This design was run with modified .lib files in place of the original ASAP7 PDK's. Gate delays, capacitances and power were changed (see the excerpt below), so these are not the results of the original ASAP7. The PDK's .lef, .gds and wire RC files are unchanged.

**config.mk**
```make
export PLATFORM = asap7
export DESIGN_NAME = lcd_op_sequencer_flat
export DESIGN_NICKNAME = d
export VERILOG_FILES = /design/src/rtl/lcd_op_sequencer_if.sv /design/src/rtl/lcd_op_sequencer.sv /design/src/flat_wrapper.sv
export SDC_FILE = /design/constraint.sdc
export NUM_CORES = 1
export LEC_CHECK = 0
export ABC_AREA = 0
export BUFFER_PORTS_ARGS = -buffer_cell BUFx2_ASAP7_75t_R
export CAP_MARGIN = 20
export CORE_MARGIN = 1
export CORE_UTILIZATION = 50
export CORNER = WC
export DETAILED_ROUTE_END_ITERATION = 8
export PLACE_DENSITY = 0.72
export SLEW_MARGIN = 10
export SYNTH_ARGS = -nofsm -noshare
export SYNTH_HDL_FRONTEND = slang
export SYNTH_SLANG_ARGS = --single-unit
export WC_NLDM_LIB_FILES = /design/modified/asap7sc7p5t_AO_RVT_SS_nldm_211120.lib /design/modified/asap7sc7p5t_INVBUF_RVT_SS_nldm_220122.lib /design/modified/asap7sc7p5t_OA_RVT_SS_nldm_211120.lib /design/modified/asap7sc7p5t_SIMPLE_RVT_SS_nldm_211120.lib /design/modified/asap7sc7p5t_SEQ_RVT_SS_nldm_220123.lib
```
**constraint.sdc**
```tcl
# times in ps, capacitances in fF
create_clock -name clk -period 790 [get_ports clk]
set_input_delay 79 -clock clk [delete_from_list [all_inputs] [get_ports clk]]
set_output_delay 79 -clock clk [all_outputs]
set_load 1 [all_outputs]
```
**src/rtl/lcd_op_sequencer_if.sv**
```systemverilog
// lcd_op_sequencer_if
//   Bundles the request, handshake and display-bus signals between the
//   datapath, the sequencer and the LCD display stage.
//   power/start/opcode_in/addr_in/data_in : request side (datapath -> sequencer)
//   done_off/done_show                    : display stage status flags
//   operation/opcode/addr/data_addr       : latched instruction to display stage
//   busy/pending/overflow/timeout         : sequencer status
//   slave modport = sequencer, master modport = environment driving it.
interface lcd_op_sequencer_if;
  logic        power;
  logic        start;
  logic [3:0]  opcode_in;
  logic [3:0]  addr_in;
  logic [15:0] data_in;
  logic        done_off;
  logic        done_show;
  logic [1:0]  operation;
  logic [3:0]  opcode;
  logic [3:0]  addr;
  logic [15:0] data_addr;
  logic        busy;
  logic        pending;
  logic        overflow;
  logic        timeout;

  modport master (
    output power, start, opcode_in, addr_in, data_in, done_off, done_show,
    input  operation, opcode, addr, data_addr, busy, pending, overflow, timeout
  );

  modport slave (
    input  power, start, opcode_in, addr_in, data_in, done_off, done_show,
    output operation, opcode, addr, data_addr, busy, pending, overflow, timeout
  );
endinterface

```
**src/rtl/lcd_op_sequencer.sv**
```systemverilog
// lcd_op_sequencer
//   Latches executed instructions and walks the LCD display stage through
//   DISPLAY_OFF -> UPDATE -> SHOW, holding one queued request while a refresh
//   is in progress. Flags overflow (request dropped) and SHOW timeout.
//   clk   : system clock
//   rst_n : asynchronous active-low reset
//   bus   : lcd_op_sequencer_if.slave (request, handshake and status signals)
//
//   state   | meaning
//   --------+------------------------------------------------------------
//   OFF     | display forced off; waits for power
//   UPDATE  | operation=UPDATE held for UPDATE_HOLD cycles
//   SHOW    | operation=SHOW, waits for done_show (after guard) or timeout
//   IDLE    | screen shown, waiting for the next request
module lcd_op_sequencer #(
  parameter int UPDATE_HOLD  = 100000,
  parameter int SHOW_TIMEOUT = 5000000,
  parameter int SHOW_GUARD   = 2
) (
  input logic              clk,
  input logic              rst_n,
  lcd_op_sequencer_if.slave bus
);

  localparam int CNT_MAX = (UPDATE_HOLD > SHOW_TIMEOUT) ? UPDATE_HOLD : SHOW_TIMEOUT;
  localparam int CNT_W   = $clog2(CNT_MAX + 1);

  typedef enum logic [1:0] {
    ST_OFF    = 2'd0,
    ST_UPDATE = 2'd1,
    ST_SHOW   = 2'd2,
    ST_IDLE   = 2'd3
  } state_t;

  state_t           state_q, state_d;
  logic [CNT_W-1:0] cnt_q, cnt_d;
  logic [1:0]       operation_q, operation_d;
  logic             busy_q, busy_d;
  logic [3:0]       opcode_q, opcode_d;
  logic [3:0]       addr_q, addr_d;
  logic [15:0]      data_q, data_d;
  logic [3:0]       q_opcode_q, q_opcode_d;
  logic [3:0]       q_addr_q, q_addr_d;
  logic [15:0]      q_data_q, q_data_d;
  logic             pending_q, pending_d;
  logic             overflow_q, overflow_d;
  logic             timeout_q, timeout_d;
  logic             pop;
  logic             take_direct;
  logic             push;

  // done_off is informational; the sequencer never waits on it.
  logic unused_done_off;
  assign unused_done_off = bus.done_off;

  always_ff @(posedge clk or negedge rst_n) begin
    if (!rst_n) begin
      state_q     <= ST_OFF;
      cnt_q       <= '0;
      operation_q <= 2'd0;
      busy_q      <= 1'b0;
      opcode_q    <= '0;
      addr_q      <= '0;
      data_q      <= '0;
      q_opcode_q  <= '0;
      q_addr_q    <= '0;
      q_data_q    <= '0;
      pending_q   <= 1'b0;
      overflow_q  <= 1'b0;
      timeout_q   <= 1'b0;
    end else begin
      state_q     <= state_d;
      cnt_q       <= cnt_d;
      operation_q <= operation_d;
      busy_q      <= busy_d;
      opcode_q    <= opcode_d;
      addr_q      <= addr_d;
      data_q      <= data_d;
      q_opcode_q  <= q_opcode_d;
      q_addr_q    <= q_addr_d;
      q_data_q    <= q_data_d;
      pending_q   <= pending_d;
      overflow_q  <= overflow_d;
      timeout_q   <= timeout_d;
    end
  end

  always_comb begin
    state_d     = state_q;
    cnt_d       = cnt_q;
    opcode_d    = opcode_q;
    addr_d      = addr_q;
    data_d      = data_q;
    q_opcode_d  = q_opcode_q;
    q_addr_d    = q_addr_q;
    q_data_d    = q_data_q;
    pending_d   = pending_q;
    overflow_d  = overflow_q;
    timeout_d   = timeout_q;
    operation_d = 2'd0;
    busy_d      = 1'b0;
    pop         = 1'b0;
    take_direct = 1'b0;
    push        = 1'b0;

    if (!bus.power) begin
      // Power loss aborts any refresh; the queue survives so the request is
      // shown once power returns.
      state_d = ST_OFF;
      cnt_d   = '0;
    end else begin
      case (state_q)
        ST_OFF: begin
          pop     = pending_q;
          state_d = ST_UPDATE;
          cnt_d   = '0;
        end
        ST_UPDATE: begin
          if (cnt_q == CNT_W'(UPDATE_HOLD - 1)) begin
            state_d = ST_SHOW;
            cnt_d   = '0;
          end else begin
            cnt_d = cnt_q + 1'b1;
          end
        end
        ST_SHOW: begin
          // A done_show left over from the previous screen is ignored until
          // the display stage has had SHOW_GUARD cycles to drop it.
          if (bus.done_show && (cnt_q >= CNT_W'(SHOW_GUARD))) begin
            state_d = ST_IDLE;
            cnt_d   = '0;
          end else if (cnt_q == CNT_W'(SHOW_TIMEOUT - 1)) begin
            state_d   = ST_IDLE;
            cnt_d     = '0;
            timeout_d = 1'b1;
          end else begin
            cnt_d = cnt_q + 1'b1;
          end
        end
        ST_IDLE: begin
          cnt_d = '0;
          if (pending_q) begin
            pop     = 1'b1;
            state_d = ST_UPDATE;
          end else if (bus.start) begin
            take_direct = 1'b1;
            state_d     = ST_UPDATE;
          end
        end
        default: begin
          state_d = ST_OFF;
          cnt_d   = '0;
        end
      endcase
    end

    if (pop) begin
      opcode_d = q_opcode_q;
      addr_d   = q_addr_q;
      data_d   = q_data_q;
    end else if (take_direct) begin
      opcode_d = bus.opcode_in;
      addr_d   = bus.addr_in;
      data_d   = bus.data_in;
    end

    // Any start not consumed directly goes to the one-deep queue. When the
    // queue is being popped in the same cycle the slot is free, so no overflow.
    push = bus.start && !take_direct;
    if (push) begin
      q_opcode_d = bus.opcode_in;
      q_addr_d   = bus.addr_in;
      q_data_d   = bus.data_in;
      pending_d  = 1'b1;
      if (pending_q && !pop) begin
        overflow_d = 1'b1;
      end
    end else if (pop) begin
      pending_d = 1'b0;
    end

    case (state_d)
      ST_OFF:    operation_d = 2'd0;
      ST_UPDATE: operation_d = 2'd1;
      default:   operation_d = 2'd2;
    endcase
    busy_d = (state_d == ST_UPDATE) || (state_d == ST_SHOW);
  end

  assign bus.operation = operation_q;
  assign bus.opcode    = opcode_q;
  assign bus.addr      = addr_q;
  assign bus.data_addr = data_q;
  assign bus.busy      = busy_q;
  assign bus.pending   = pending_q;
  assign bus.overflow  = overflow_q;
  assign bus.timeout   = timeout_q;

endmodule

```
**src/flat_wrapper.sv**
```systemverilog
// flat-port wrapper written by rule: the top's interface ports become plain ports
module lcd_op_sequencer_flat 
#(
  parameter int UPDATE_HOLD  = 100000,
  parameter int SHOW_TIMEOUT = 5000000,
  parameter int SHOW_GUARD   = 2
)
  (clk, rst_n, bus_power, bus_start, bus_opcode_in, bus_addr_in, bus_data_in, bus_done_off, bus_done_show, bus_operation, bus_opcode, bus_addr, bus_data_addr, bus_busy, bus_pending, bus_overflow, bus_timeout);
  lcd_op_sequencer_if bus_i ();
  input logic clk;
  input logic rst_n;
  input wire logic [$bits(bus_i.power)-1:0] bus_power;
  input wire logic [$bits(bus_i.start)-1:0] bus_start;
  input wire logic [$bits(bus_i.opcode_in)-1:0] bus_opcode_in;
  input wire logic [$bits(bus_i.addr_in)-1:0] bus_addr_in;
  input wire logic [$bits(bus_i.data_in)-1:0] bus_data_in;
  input wire logic [$bits(bus_i.done_off)-1:0] bus_done_off;
  input wire logic [$bits(bus_i.done_show)-1:0] bus_done_show;
  output wire logic [$bits(bus_i.operation)-1:0] bus_operation;
  output wire logic [$bits(bus_i.opcode)-1:0] bus_opcode;
  output wire logic [$bits(bus_i.addr)-1:0] bus_addr;
  output wire logic [$bits(bus_i.data_addr)-1:0] bus_data_addr;
  output wire logic [$bits(bus_i.busy)-1:0] bus_busy;
  output wire logic [$bits(bus_i.pending)-1:0] bus_pending;
  output wire logic [$bits(bus_i.overflow)-1:0] bus_overflow;
  output wire logic [$bits(bus_i.timeout)-1:0] bus_timeout;
  assign bus_i.power = bus_power;
  assign bus_i.start = bus_start;
  assign bus_i.opcode_in = bus_opcode_in;
  assign bus_i.addr_in = bus_addr_in;
  assign bus_i.data_in = bus_data_in;
  assign bus_i.done_off = bus_done_off;
  assign bus_i.done_show = bus_done_show;
  assign bus_operation = bus_i.operation;
  assign bus_opcode = bus_i.opcode;
  assign bus_addr = bus_i.addr;
  assign bus_data_addr = bus_i.data_addr;
  assign bus_busy = bus_i.busy;
  assign bus_pending = bus_i.pending;
  assign bus_overflow = bus_i.overflow;
  assign bus_timeout = bus_i.timeout;
  lcd_op_sequencer #(.UPDATE_HOLD(UPDATE_HOLD), .SHOW_TIMEOUT(SHOW_TIMEOUT), .SHOW_GUARD(SHOW_GUARD)) u_core (.clk(clk), .rst_n(rst_n), .bus(bus_i));
endmodule
```
**asap7_excerpts/config.mk**
```make
# Excerpt of asap7/config.mk
# A value set with ?= is a default, which the design's own settings replace.
export DONT_USE_CELLS          = *x1p*_ASAP7* *xp*_ASAP7*
export DONT_USE_CELLS          += SDF* ICG*
export IO_PLACER_H             ?= M4
export IO_PLACER_V             ?= M5
export MIN_ROUTING_LAYER       ?= M2
export MIN_CLK_ROUTING_LAYER   ?= M4
export MAX_ROUTING_LAYER       ?= M7
```
**asap7_excerpts/tech.lef**
```lef
# Excerpt of asap7/lef/asap7_tech_1x_201209.lef
LAYER M1
  TYPE ROUTING ;
  DIRECTION VERTICAL ;
  PITCH 0.036 ;
  WIDTH 0.018 ;
END M1
LAYER M2
  TYPE ROUTING ;
  DIRECTION HORIZONTAL ;
  WIDTH 0.018 ;
  PITCH 0.045 0.036 ;
END M2
LAYER M3
  TYPE ROUTING ;
  DIRECTION VERTICAL ;
  PITCH 0.036 ;
  WIDTH 0.018 ;
END M3
LAYER M4
  TYPE ROUTING ;
  DIRECTION HORIZONTAL ;
  PITCH 0.048 ;
  WIDTH 0.024 ;
END M4
LAYER M5
  TYPE ROUTING ;
  DIRECTION VERTICAL ;
  PITCH 0.048 ;
  WIDTH 0.024 ;
END M5
LAYER M6
  TYPE ROUTING ;
  DIRECTION HORIZONTAL ;
  PITCH 0.064 ;
  WIDTH 0.032 ;
END M6
LAYER M7
  TYPE ROUTING ;
  DIRECTION VERTICAL ;
  PITCH 0.064 ;
  WIDTH 0.032 ;
  TYPE ROUTING ;
  DIRECTION VERTICAL ;
END M7
# Excerpt of asap7/lef/asap7sc7p5t_28_R_1x_220121a.lef
SITE asap7sc7p5t
  CLASS CORE ;
  SIZE 0.054 BY 0.270 ;
END asap7sc7p5t
```
**asap7_excerpts/setRC.tcl**
```tcl
# Excerpt of asap7/setRC.tcl
# kohm/um and fF/um, for estimates until the routed wires are extracted.
set_layer_rc -layer M2 -resistance 4.62311E-02 -capacitance 1.84542E-01
set_layer_rc -layer M3 -resistance 3.63251E-02 -capacitance 1.53955E-01
set_layer_rc -layer M4 -resistance 2.03083E-02 -capacitance 1.89434E-01
set_layer_rc -layer M5 -resistance 1.93005E-02 -capacitance 1.71593E-01
set_layer_rc -layer M6 -resistance 1.18619E-02 -capacitance 1.76146E-01
set_layer_rc -layer M7 -resistance 1.25311E-02 -capacitance 1.47030E-01
set_wire_rc -signal -resistance 3.23151E-02 -capacitance 1.73323E-01
set_wire_rc -clock -resistance 5.13971E-02 -capacitance 1.44549E-01
```
**asap7_excerpts/modified/cells.lib**
```liberty
/* modified .lib: these are not the original PDK's values */
/* Excerpt of the modified library that the flow read. Cells: for some kinds of gate, the type with
   the most total area after synthesis. Some cells of the worst setup path after synthesis are
   included. Some of that path's arcs have their delay table, with only the index points near the
   path's slews and loads. Where several tables fit an arc's edges, the slowest sets its delay;
   tables that set no delay on this path are left out. Further tables are examples, with their first
   few index points only. All files have the units and conditions of the first. Everything else is
   left out. */
/* /design/modified/asap7sc7p5t_AO_RVT_SS_nldm_211120.lib (modified) */
library (asap7sc7p5t_AO_RVT_SS_nldm_211120) {
  delay_model : table_lookup;
  capacitive_load_unit (1,ff);
  leakage_power_unit : "1pW";
  time_unit : "1ps";
  voltage_unit : "1V";
  nom_voltage : 0.63;
  lu_table_template (delay_template_7x7_x1) {
    variable_1 : input_net_transition;
    variable_2 : total_output_net_capacitance;
  }
  power_lut_template (power_template_7x7_x1) {
    variable_1 : input_transition_time;
    variable_2 : total_output_net_capacitance;
  }
  cell (AO21x1_ASAP7_75t_R) {
    area : 0.08748;
    leakage_power () {
      value : 1771.08;
    }
    pin (Y) {
      direction : output;
      function : "(A1 * A2) + (B)";
      timing () {
        related_pin : "A1";
        timing_sense : positive_unate;
        timing_type : combinational;
        cell_rise (delay_template_7x7_x1) {
          index_1 ("5, 10, 20");
          index_2 ("0.72, 1.44");
          values ( \
            "23.3039, 28.2628", \
            "24.4964, 29.4583", \
            "26.8029, 31.7324" \
          );
        }
      }
      internal_power () {
        related_pin : "B";
        when : "(!A1 * !A2)";
        rise_power (power_template_7x7_x1) {
          index_1 ("5, 10");
          index_2 ("0.72, 1.44, 2.88");
          values ( \
            "0.0726593, 0.0750429, 0.0768645", \
            "0.0705546, 0.0730304, 0.0750241" \
          );
        }
      }
    }
    pin (A1) {
      direction : input;
      capacitance : 0.514506;
    }
    pin (A2) {
      direction : input;
      capacitance : 0.528252;
    }
    pin (B) {
      direction : input;
      capacitance : 0.529141;
    }
  }
}
/* /design/modified/asap7sc7p5t_INVBUF_RVT_SS_nldm_220122.lib (modified) */
library (asap7sc7p5t_INVBUF_RVT_SS_nldm_211120) {
  lu_table_template (delay_template_7x7_x1) {
    variable_1 : input_net_transition;
    variable_2 : total_output_net_capacitance;
  }
  cell (BUFx2_ASAP7_75t_R) {
    area : 0.0729;
    leakage_power () {
      value : 2413.95;
    }
    pin (Y) {
      direction : output;
      function : "A";
    }
    pin (A) {
      direction : input;
      capacitance : 0.501435;
    }
  }
  cell (BUFx3_ASAP7_75t_R) {
    area : 0.08748;
    pin (Y) {
      direction : output;
      function : "A";
      timing () {
        related_pin : "A";
        timing_sense : positive_unate;
        timing_type : combinational;
        cell_fall (delay_template_7x7_x1) {
          index_1 ("5, 10, 20, 40");
          index_2 ("5.76, 11.52");
          values ( \
            "38.9293, 50.3946", \
            "40.7776, 52.2689", \
            "45, 56.5008", \
            "52.9905, 64.4866" \
          );
        }
      }
    }
    pin (A) {
      direction : input;
      capacitance : 0.58183;
    }
  }
  cell (BUFx6f_ASAP7_75t_R) {
    area : 0.1458;
    pin (Y) {
      direction : output;
      function : "A";
      timing () {
        related_pin : "A";
        timing_sense : positive_unate;
        timing_type : combinational;
        cell_fall (delay_template_7x7_x1) {
          index_1 ("10, 20, 40, 80");
          index_2 ("2.88, 5.76");
          values ( \
            "29.1239, 32.9396", \
            "33.1294, 37.0214", \
            "41.0421, 44.9606", \
            "52.6938, 56.9069" \
          );
        }
      }
    }
    pin (A) {
      direction : input;
      capacitance : 1.10805;
    }
  }
  cell (INVx1_ASAP7_75t_R) {
    area : 0.04374;
    leakage_power () {
      value : 1018.31;
    }
    pin (Y) {
      direction : output;
      function : "!A";
      timing () {
        related_pin : "A";
        timing_sense : negative_unate;
        timing_type : combinational;
        cell_rise (delay_template_7x7_x1) {
          index_1 ("5, 10, 20");
          index_2 ("0.72, 1.44");
          values ( \
            "7.15394, 10.5288", \
            "8.42796, 11.8261", \
            "10.9512, 14.4207" \
          );
        }
      }
    }
    pin (A) {
      direction : input;
      capacitance : 0.590341;
    }
  }
}
/* /design/modified/asap7sc7p5t_OA_RVT_SS_nldm_211120.lib (modified) */
library (asap7sc7p5t_OA_RVT_SS_nldm_211120) {
  lu_table_template (delay_template_7x7_x1) {
    variable_1 : input_net_transition;
    variable_2 : total_output_net_capacitance;
  }
  cell (OA21x2_ASAP7_75t_R) {
    area : 0.10206;
    leakage_power () {
      value : 2370.9;
    }
    pin (Y) {
      direction : output;
      function : "(A1 * B) + (A2 * B)";
      timing () {
        related_pin : "A1";
        timing_sense : positive_unate;
        timing_type : combinational;
        cell_rise (delay_template_7x7_x1) {
          index_1 ("5, 10");
          index_2 ("1.44, 2.88, 5.76");
          values ( \
            "30.4993, 36.3595, 46.5879", \
            "32.0457, 37.914, 48.1457" \
          );
        }
      }
    }
    pin (A1) {
      direction : input;
      capacitance : 0.451444;
    }
    pin (A2) {
      direction : input;
      capacitance : 0.477773;
    }
    pin (B) {
      direction : input;
      capacitance : 0.467815;
    }
  }
}
/* /design/modified/asap7sc7p5t_SIMPLE_RVT_SS_nldm_211120.lib (modified) */
library (asap7sc7p5t_SIMPLE_RVT_SS_nldm_211120) {
  lu_table_template (delay_template_7x7_x1) {
    variable_1 : input_net_transition;
    variable_2 : total_output_net_capacitance;
  }
  power_lut_template (power_template_7x7_x1) {
    variable_1 : input_transition_time;
    variable_2 : total_output_net_capacitance;
  }
  cell (AND3x2_ASAP7_75t_R) {
    area : 0.10206;
    pin (Y) {
      direction : output;
      function : "(A * B * C)";
      timing () {
        related_pin : "C";
        timing_sense : positive_unate;
        timing_type : combinational;
        cell_rise (delay_template_7x7_x1) {
          index_1 ("10, 20, 40");
          index_2 ("1.44, 2.88");
          values ( \
            "29.8877, 34.5257", \
            "31.3379, 35.9899", \
            "34.056, 38.6034" \
          );
        }
      }
    }
    pin (A) {
      direction : input;
      capacitance : 0.674124;
    }
    pin (B) {
      direction : input;
      capacitance : 0.626663;
    }
    pin (C) {
      direction : input;
      capacitance : 0.666933;
    }
  }
  cell (AND4x2_ASAP7_75t_R) {
    area : 0.11664;
    leakage_power () {
      value : 1873.38;
    }
    pin (Y) {
      direction : output;
      function : "(A * B * C * D)";
    }
    pin (A) {
      direction : input;
      capacitance : 0.678859;
    }
    pin (B) {
      direction : input;
      capacitance : 0.627478;
    }
    pin (C) {
      direction : input;
      capacitance : 0.623015;
    }
    pin (D) {
      direction : input;
      capacitance : 0.644752;
    }
  }
  cell (NAND2x1_ASAP7_75t_R) {
    area : 0.08748;
    leakage_power () {
      value : 866.915;
    }
    pin (Y) {
      direction : output;
      function : "(!A) + (!B)";
      timing () {
        related_pin : "A";
        timing_sense : negative_unate;
        timing_type : combinational;
        cell_rise (delay_template_7x7_x1) {
          index_1 ("5, 10");
          index_2 ("0.72, 1.44");
          values ( \
            "12.5298, 16.5029", \
            "13.9062, 17.9133" \
          );
        }
      }
    }
    pin (A) {
      direction : input;
      capacitance : 1.05438;
    }
    pin (B) {
      direction : input;
      capacitance : 1.05387;
    }
  }
  cell (NOR2x1_ASAP7_75t_R) {
    area : 0.08748;
    leakage_power () {
      value : 1744.76;
    }
    pin (Y) {
      direction : output;
      function : "(!A * !B)";
      timing () {
        related_pin : "A";
        timing_sense : negative_unate;
        timing_type : combinational;
        cell_rise (delay_template_7x7_x1) {
          index_1 ("5, 10");
          index_2 ("0.72, 1.44");
          values ( \
            "9.2035, 12.2726", \
            "10.2807, 13.3725" \
          );
        }
      }
      internal_power () {
        related_pin : "B";
        rise_power (power_template_7x7_x1) {
          index_1 ("5, 10");
          index_2 ("0.72, 1.44");
          values ( \
            "0.182644, 0.185302", \
            "0.177747, 0.180936" \
          );
        }
      }
    }
    pin (A) {
      direction : input;
      capacitance : 1.08124;
    }
    pin (B) {
      direction : input;
      capacitance : 1.099;
    }
  }
  cell (OR3x1_ASAP7_75t_R) {
    area : 0.08748;
    leakage_power () {
      value : 1886.73;
    }
    pin (Y) {
      direction : output;
      function : "(A) + (B) + (C)";
      timing () {
        related_pin : "B";
        timing_sense : positive_unate;
        timing_type : combinational;
        cell_fall (delay_template_7x7_x1) {
          index_1 ("5, 10, 20");
          index_2 ("0.72, 1.44");
          values ( \
            "29.6854, 33.5455", \
            "30.4623, 34.3224", \
            "31.9336, 35.7976" \
          );
        }
      }
    }
    pin (A) {
      direction : input;
      capacitance : 0.477786;
    }
    pin (B) {
      direction : input;
      capacitance : 0.444486;
    }
    pin (C) {
      direction : input;
      capacitance : 0.444939;
    }
  }
  cell (OR4x1_ASAP7_75t_R) {
    area : 0.10206;
    pin (Y) {
      direction : output;
      function : "(A) + (B) + (C) + (D)";
      timing () {
        related_pin : "D";
        timing_sense : positive_unate;
        timing_type : combinational;
        cell_fall (delay_template_7x7_x1) {
          index_1 ("20, 40, 80");
          index_2 ("0.72, 1.44");
          values ( \
            "41.7935, 46.216", \
            "44.0243, 48.452", \
            "47.8617, 52.3459" \
          );
        }
      }
    }
    pin (A) {
      direction : input;
      capacitance : 0.48197;
    }
    pin (B) {
      direction : input;
      capacitance : 0.443596;
    }
    pin (C) {
      direction : input;
      capacitance : 0.440092;
    }
    pin (D) {
      direction : input;
      capacitance : 0.456703;
    }
  }
  cell (TIEHIx1_ASAP7_75t_R) {
    area : 0.04374;
    leakage_power () {
      value : 1.51222;
    }
    pin (H) {
      direction : output;
      function : "1";
    }
  }
  cell (XOR2x2_ASAP7_75t_R) {
    area : 0.16038;
    leakage_power () {
      value : 2633.22;
    }
    pin (Y) {
      direction : output;
      function : "(A * !B) + (!A * B)";
      timing () {
        related_pin : "B";
        timing_sense : negative_unate;
        timing_type : combinational;
        when : "A";
        cell_rise (delay_template_7x7_x1) {
          index_1 ("5, 10, 20");
          index_2 ("1.44, 2.88");
          values ( \
            "38.9203, 43.7581", \
            "40.3071, 45.1493", \
            "43.1663, 48.0126" \
          );
        }
      }
    }
    pin (A) {
      direction : input;
      capacitance : 0.745584;
    }
    pin (B) {
      direction : input;
      capacitance : 0.793017;
    }
  }
}
/* /design/modified/asap7sc7p5t_SEQ_RVT_SS_nldm_220123.lib (modified) */
library (asap7sc7p5t_SEQ_RVT_SS_nldm_220123) {
  lu_table_template (delay_template_7x7) {
    variable_1 : input_net_transition;
    variable_2 : total_output_net_capacitance;
  }
  power_lut_template (passive_power_template_7x1) {
    variable_1 : input_transition_time;
  }
  cell (DFFASRHQNx1_ASAP7_75t_R) {
    area : 0.37908;
    leakage_power () {
      value : 5966.54;
    }
    pin (QN) {
      direction : output;
      function : "IQN";
      timing () {
        related_pin : "CLK";
        timing_sense : non_unate;
        timing_type : rising_edge;
        cell_fall (delay_template_7x7) {
          index_1 ("5, 10");
          index_2 ("2.88, 5.76, 11.52");
          values ( \
            "65.4532, 78.3997, 98.9793", \
            "66.6225, 79.5602, 100.162" \
          );
        }
      }
    }
    pin (CLK) {
      direction : input;
      capacitance : 0.555497;
      internal_power () {
        when : "(!D * !RESETN * !SETN * !QN)";
        rise_power (passive_power_template_7x1) {
          index_1 ("5, 10, 20");
          values ( \
            "0.163446, 0.162236, 0.160319" \
          );
        }
      }
    }
    pin (D) {
      direction : input;
      capacitance : 0.675598;
    }
    pin (RESETN) {
      direction : input;
      capacitance : 0.901152;
    }
    pin (SETN) {
      direction : input;
      capacitance : 1.3138;
    }
    ff (IQN,IQNN) {
      clear : "!SETN";
      clocked_on : "CLK";
      next_state : "!D";
      preset : "!RESETN";
    }
  }
}
```
Results with the modified .lib:
=== After elaboration in Yosys (flattened, before gate mapping) ===
Cells that the tools add are included.

* Register bits: 79
* Output and inout port bits: 30

* Add/sub/neg operators: 1
* $lt $le $gt $ge: 1
* Equal/unequal tests: 7
* Mux-type cells: 28
* Bitwise logic cells: 1
* Reductions and logical operators: 13

{| class="wikitable"
|+ Operators with widths
! cell !! number
|-
| $mux 23 || 4
|-
| $pmux 23 s3 || 1
|-
| $mux 16 || 2
|-
| $add 23x1->23 const B || 1
|-
| $eq 23x17->1 const B || 1
|-
| $eq 23x23->1 const B || 1
|-
| $ge 23x2->1 const B || 1
|-
| $mux 4 || 4
|-
| $mux 2 || 6
|-
| $mux 1 || 8
|-
| $pmux 2 s4 || 1
|-
| $eq 2x2->1 const B || 3
|-
| $eq 2x1->1 const B || 2
|-
| $logic_not 2->1 || 2
|-
| $pmux 2 s2 || 1
|-
| $reduce_and 4->1 || 1
|-
| $reduce_bool 2->1 || 2
|-
| $logic_and 1x1->1 || 3
|-
| $logic_not 1->1 || 2
|-
| $pmux 1 s2 || 1
|-
| $reduce_and 2->1 || 1
|-
| $reduce_or 2->1 || 1
|-
| $logic_or 1x1->1 || 1
|-
| $not 1->1 || 1
|}

=== Longest topological paths before layout ===
* Depth after elaboration: 7
* Depth in mapped cells: 7
* Gate-level depth less buffers: 5

=== Least setup slack after synthesis ===
Ideal clock, no wire load.

* Path type: reg2reg
* Start: register u_core.cnt_q[0]
* End: register u_core.cnt_q[13]
* Setup time: 21.4 ps
* Arrival time: 348.2 ps
* Data required time: 768.6 ps
* Slack: 420.4 ps
* Stages on the path, launching flop included: 8
* Path buffers: 2
* Cells stage by stage: DFFASRHQNx1 > OR5x1 > BUFx6f > OR3x1 > BUFx3 > OR4x1 > XOR2x2 > AND3x2

* Cells in the longest elaborated chain, start to end: 5
* Elaborated cells on any way between the ends: 10
* Those cells by class: add/sub (1); order compare (1); eq/ne (2); mux (5); reduce/logical (1)

{| class="wikitable"
|+ RTL lines
! item !! line !! source
|-
| from (decl) || lcd_op_sequencer.sv:36 || <nowiki>logic [CNT_W-1:0] cnt_q, cnt_d;</nowiki>
|-
| from (signal assigned) || lcd_op_sequencer.sv:73 || <nowiki>cnt_q <= cnt_d;</nowiki>
|-
| $add 23x1->23 (tied with other cells) || lcd_op_sequencer.sv:123, lcd_op_sequencer.sv:137 ||
|-
| $mux 23 / $logic_and 1x1->1 (equally long branches) || lcd_op_sequencer.sv:132, lcd_op_sequencer.sv:129 ||
|-
| $mux 23 || lcd_op_sequencer.sv:129 || <nowiki>if (bus.done_show && (cnt_q >= CNT_W'(SHOW_GUARD))) begin</nowiki>
|-
| $pmux 23 s3 * || lcd_op_sequencer.sv:112 || <nowiki>case (state_q)</nowiki>
|-
| $mux 23 * || lcd_op_sequencer.sv:106 || <nowiki>if (!bus.power) begin</nowiki>
|-
| net u_core.cnt_d[13] || lcd_op_sequencer.sv:36 ||
|}

Mark *: on every way through the listed nets, which the timed path passes. The rest lies on a longest branch.
A chain may end at the register's enable or synchronous reset.

=== Use of the excerpt's cells after synthesis ===
{| class="wikitable"
|+ Cells by type
! cell !! number !! area (um2)
|-
| DFFASRHQNx1 || 78 || 29.568
|-
| NOR2x1 || 52 || 4.549
|-
| AO21x1 || 51 || 4.461
|-
| OA21x2 || 26 || 2.654
|-
| NAND2x1 || 30 || 2.624
|-
| XOR2x2 || 11 || 1.764
|-
| AND4x2 || 13 || 1.516
|-
| INVx1 || 34 || 1.487
|-
| BUFx2 || 18 || 1.312
|-
| AND3x2 || 10 || 1.021
|-
| OR3x1 || 10 || 0.875
|-
| OR4x1 || 8 || 0.816
|-
| BUFx6f || 4 || 0.583
|-
| BUFx3 || 5 || 0.437
|-
| TIEHIx1 || 1 || 0.044
|-
| other types (15) || 45 || 4.738
|-
| all cells || 396 || 58.451
|}

=== Worst setup path after synthesis, arc by arc ===
Ideal clock, no wire load.

* Path type: reg2reg
* Clock arrival at the launching flip-flop: 0.0 ps

{| class="wikitable"
|+ Arc by arc
! cell !! pins !! edge in and out !! input transition (ps) !! fanout !! load (fF) !! cell delay (ps)
|-
| DFFASRHQNx1 || CLK to QN || rise to fall || 0.0 || 5 || 3.03 || 64.9
|-
| OR5x1 || E to Y || fall to fall || 38.7 || 1 || 1.11 || 56.3
|-
| BUFx6f || A to Y || fall to fall || 21.3 || 7 || 4.64 || 36.0
|-
| OR3x1 || B to Y || fall to fall || 17.5 || 3 || 1.40 || 35.2
|-
| BUFx3 || A to Y || fall to fall || 18.0 || 10 || 6.19 || 45.0
|-
| OR4x1 || D to Y || fall to fall || 32.0 || 1 || 0.79 || 43.5
|-
| XOR2x2 || B to Y || fall to rise || 16.3 || 1 || 0.67 || 39.5
|-
| AND3x2 || C to Y || rise to rise || 12.0 || 1 || 0.68 || 27.7
|}

* Arrival time: 348.2 ps
* Data required time: 768.6 ps
* Slack: 420.4 ps

Results with the modified .lib:
==> flow_metrics.py <==
metrics = {
    "synth": {
        "yosys.area.top_type_share_pct": 50.6,
        "synthTopCellsByCount": "DFFASRHQNx1 (78), NOR2x1 (52), AO21x1 (51), INVx1 (34), NAND2x1 (30)",
        "synth.ff_latch_count": 78,
        "syn-cell-area_um2": 58.5,
        "seq_area_frac_synth_pct": 50.6,
        "yosys_most_used_dff": "DFFASRHQNx1",
        "avgSynthCellArea_um2": 0.148,
        "yosysMostFrequentCell": "DFFASRHQNx1",
        "ys.warnings.count": 1,
        "synthCells": 396,
        "synth_top_cell_by_area": "DFFASRHQNx1",
        "async_reset_ff_share_pct": 100,
        "synth_area_leaders": "DFFASRHQNx1 (51%), NOR2x1 (7.8%), AO21x1 (7.6%)",
        "ys_types": 30,
    },
    "cts": {
        "cts_max_level": 3,
        "cts_tree": "built",
        "cts_setup_buffers": 0,
        "clock_latency_ps": 113,
        "cts_made_buffers": 9,
        "clockRootBuffer": "BUFx4",
        "cts_sinks": 78,
        "clk_pin_slew_worst_paths_ps": 53,
        "clk_path_buf_depth": 2,
    },
    "placed_design": {
        "dp_cells": 584,
        "portBuffers": 58,
        "dp_hpwl_um": 651,
        "dp_slack_ps": 255,
        "globalplace.congestion": 0.513,
        "placed_area_um2": 66.2,
    },
    "grt": {
        "globalRouteTotalUtil_pct": 7.61,
        "grt_pass1_wl_mm": 1.65,
        "grt_max_degree": 60,
        "grt.overflow.total": 0,
        "grt_pass1_vias": 3631,
    },
    "routing": {
        "wl_m2_um": 371,
        "antenna_left": 0,
        "wl_per_cell_um": 1.59,
        "drt-initial-drc-count": 127,
        "dr.pass1.iters": 3,
        "wl_m4_um": 70,
        "via_per_inst": 6.39,
        "via_count": 3916,
        "drcViolationCount": 0,
        "routed-wl-m3_um": 489,
        "routed_wl_um": 974,
    },
    "floorplanning": {
        "rows": 39,
        "initial_core_util_pct": 51.7,
        "boundaryPins": 60,
        "die_x_um": 12.8,
        "die_area_um2": 164,
        "core-area_um2": 113,
        "die_y_um": 12.8,
    },
    "sta": {
        "slew-limit-headroom_pct": 20.5,
        "period_needed_ps": 454,
        "rsz0062_at_grt": "false",
        "fin_worst_skew_ps": 8.73,
        "tightest_slew_ps": 254,
        "fin_crit_sh_pct": 57.5,
        "setup_viol_count_final": 0,
        "tns_ps": 0,
        "worst_slack_ps": 336,
        "fmaxAchievable_mhz": 2200,
        "final-hold-violation-count": 0,
        "slew_violations": 0,
    },
    "worst_setup_path": {
        "critPathKind": "flop to flop",
        "slowest_delay_ps": 110,
        "r2r_end": "u_core.bus.data_addr[14]",
        "crit_fanout": 18,
        "r2r_start": "u_core.bus.operation[1]",
        "path_cells": "INVx2 > OA211x2 > OAI21x1 > BUFx5 > OA21x2",
        "arrival_ps": 546,
        "cp-start-kind": "flop",
        "worstPathRequired_ps": 882,
        "end_kind": "flop",
        "rr_worst_depth": 5,
        "rrSetupSlack_ps": 336,
        "slowest_stage": "BUFx5",
    },
    "run": {
        "maxCapViolations": 0,
    },
    "power_and_ir_drop": {
        "p_leak_nw": 771,
        "irDropWorstVdd_uv": 1470,
        "p_per_area_nw_per_um2": 2410,
    },
    "finish": {
        "fin_area_um2": 68.9,
        "diodes": 0,
        "final_cells": 613,
        "drive_above_1_share_pct": 30.5,
        "fin_nets": 560,
        "area_growth_pct": 17.9,
        "fillers": 590,
        "fin_util_pct": 60.9,
    },
    "min_path": {
        "min_from": "bus_data_in[4]",
        "hold_depth": 2,
        "hp-class": "input pin to flop",
        "hold_end": "u_core.q_data_q[4]",
    },
    "status": {
        "status": "complete, no violations",
    },
}
==> report_power, final <==
part	internal [mW]	switching [mW]	total, mW
sequential	0.0606	0.00706	0.0679
combinational	0.0190	0.0207	0.0402
clock	0.0177	0.0404	0.0582
==> layout make-up <==
type / instances / area (um^2) / area share, %
Sequential cell: 78 / 29.6 / 42.9
Clock buffer: 9 / 0.919 / 1.33
Tie cell: 78 / 3.41 / 4.95
Inverter: 35 / 1.55 / 2.24
Timing Repair Buffer: 75 / 5.58 / 8.10
Tap cell: 78 / 2.27 / 3.30
Clock inverter: 7 / 0.889 / 1.29
Multi-Input combinational cell: 253 / 24.7 / 35.9
==> flip-flops by register name, summed over array words and instances, names as in the netlist <==
register / flops
u_core.bus.addr: 4
u_core.state_q: 1
u_core.bus.pending: 1
u_core.bus.opcode: 4
u_core.bus.overflow: 1
u_core.bus.busy: 1
u_core.cnt_q: 23
u_core.q_addr_q: 4
u_core.q_data_q: 16
u_core.bus.timeout: 1
u_core.q_opcode_q: 4
u_core.bus.operation: 2
u_core.bus.data_addr: 16
==> worst max-delay path, delay by kind of cell (launching register included) <==
family,cells,cell delay (ps)
compound gates,3,211
buf+inv,2,134
flops,1,81
==> through the flow <==
stage | power [mW] | hold WS [ps]
floorplan | 0.0977 | 61.2
global placement | 0.109 | 66.8
detailed placement | 0.109 | 67.3
CTS | 0.167 | 1.29
global route | 0.174 | 0.0985
finish | 0.166 | 4.91
==> worst max path at each step <==
stage                                 start                  endpoint  slack, ps  depth (start not counted)
detailed placement                bus_power   u_core.bus.data_addr[7]        255                          6
CTS                 u_core.bus.operation[1]  u_core.bus.data_addr[14]        338                          5
floorplan                   u_core.cnt_q[0]          u_core.cnt_q[13]        420                          7
global placement                  bus_power  u_core.bus.data_addr[11]        257                          6
global route        u_core.bus.operation[1]  u_core.bus.data_addr[14]        317                          5
finish              u_core.bus.operation[1]  u_core.bus.data_addr[14]        336                          5
==> metal layers <==
layer | part of all wire (%) | GRT usage [%]
M4 | 7.2 | 1.94
M2 | 38 | 17.1
M3 | 50 | 15.3
M6 | 0 | 0
M7 | 0 | 0
M5 | 4.3 | 3.09
==> repair_timing <==
item / 4_1_cts / 5_1_grt
hold buffers: 0 / 13
gates resized for setup: 0 / 0
endpoints found under the hold margin: 0 / 13
==> cell families (layout without fill, tap and decap cells) <==
family / Yosys count / in the layout / synth area share (%)
other cells: 1 / 78 / 0.0748
simple gates: 150 / 150 / 24.1
buf+inv: 64 / 126 / 7.01
xor+xnor: 11 / 11 / 3.02
compound gates: 92 / 92 / 15.2
flops: 78 / 78 / 50.6
==> layout by cell type (no fill, tap or decap), drive strengths merged <==
cell,synthesis,layout
NAND3,2,2
CKINVDC,0,1
AO21,51,51
NAND2,30,30
AOI21,1,1
OR3,10,10
AO32,2,2
XOR2,11,11
OAI21,10,10
INV,35,41
OA211,2,2
OR4,9,9
AND5,1,1
NOR2,52,52
AND4,17,17
BUF,29,84
AND2,2,2
TIEHI,1,78
OR2,4,4
AND3,21,21
DFFASRHQN,78,78
OA21,26,26
OR5,2,2
Power figures use the tool's default switching activity.
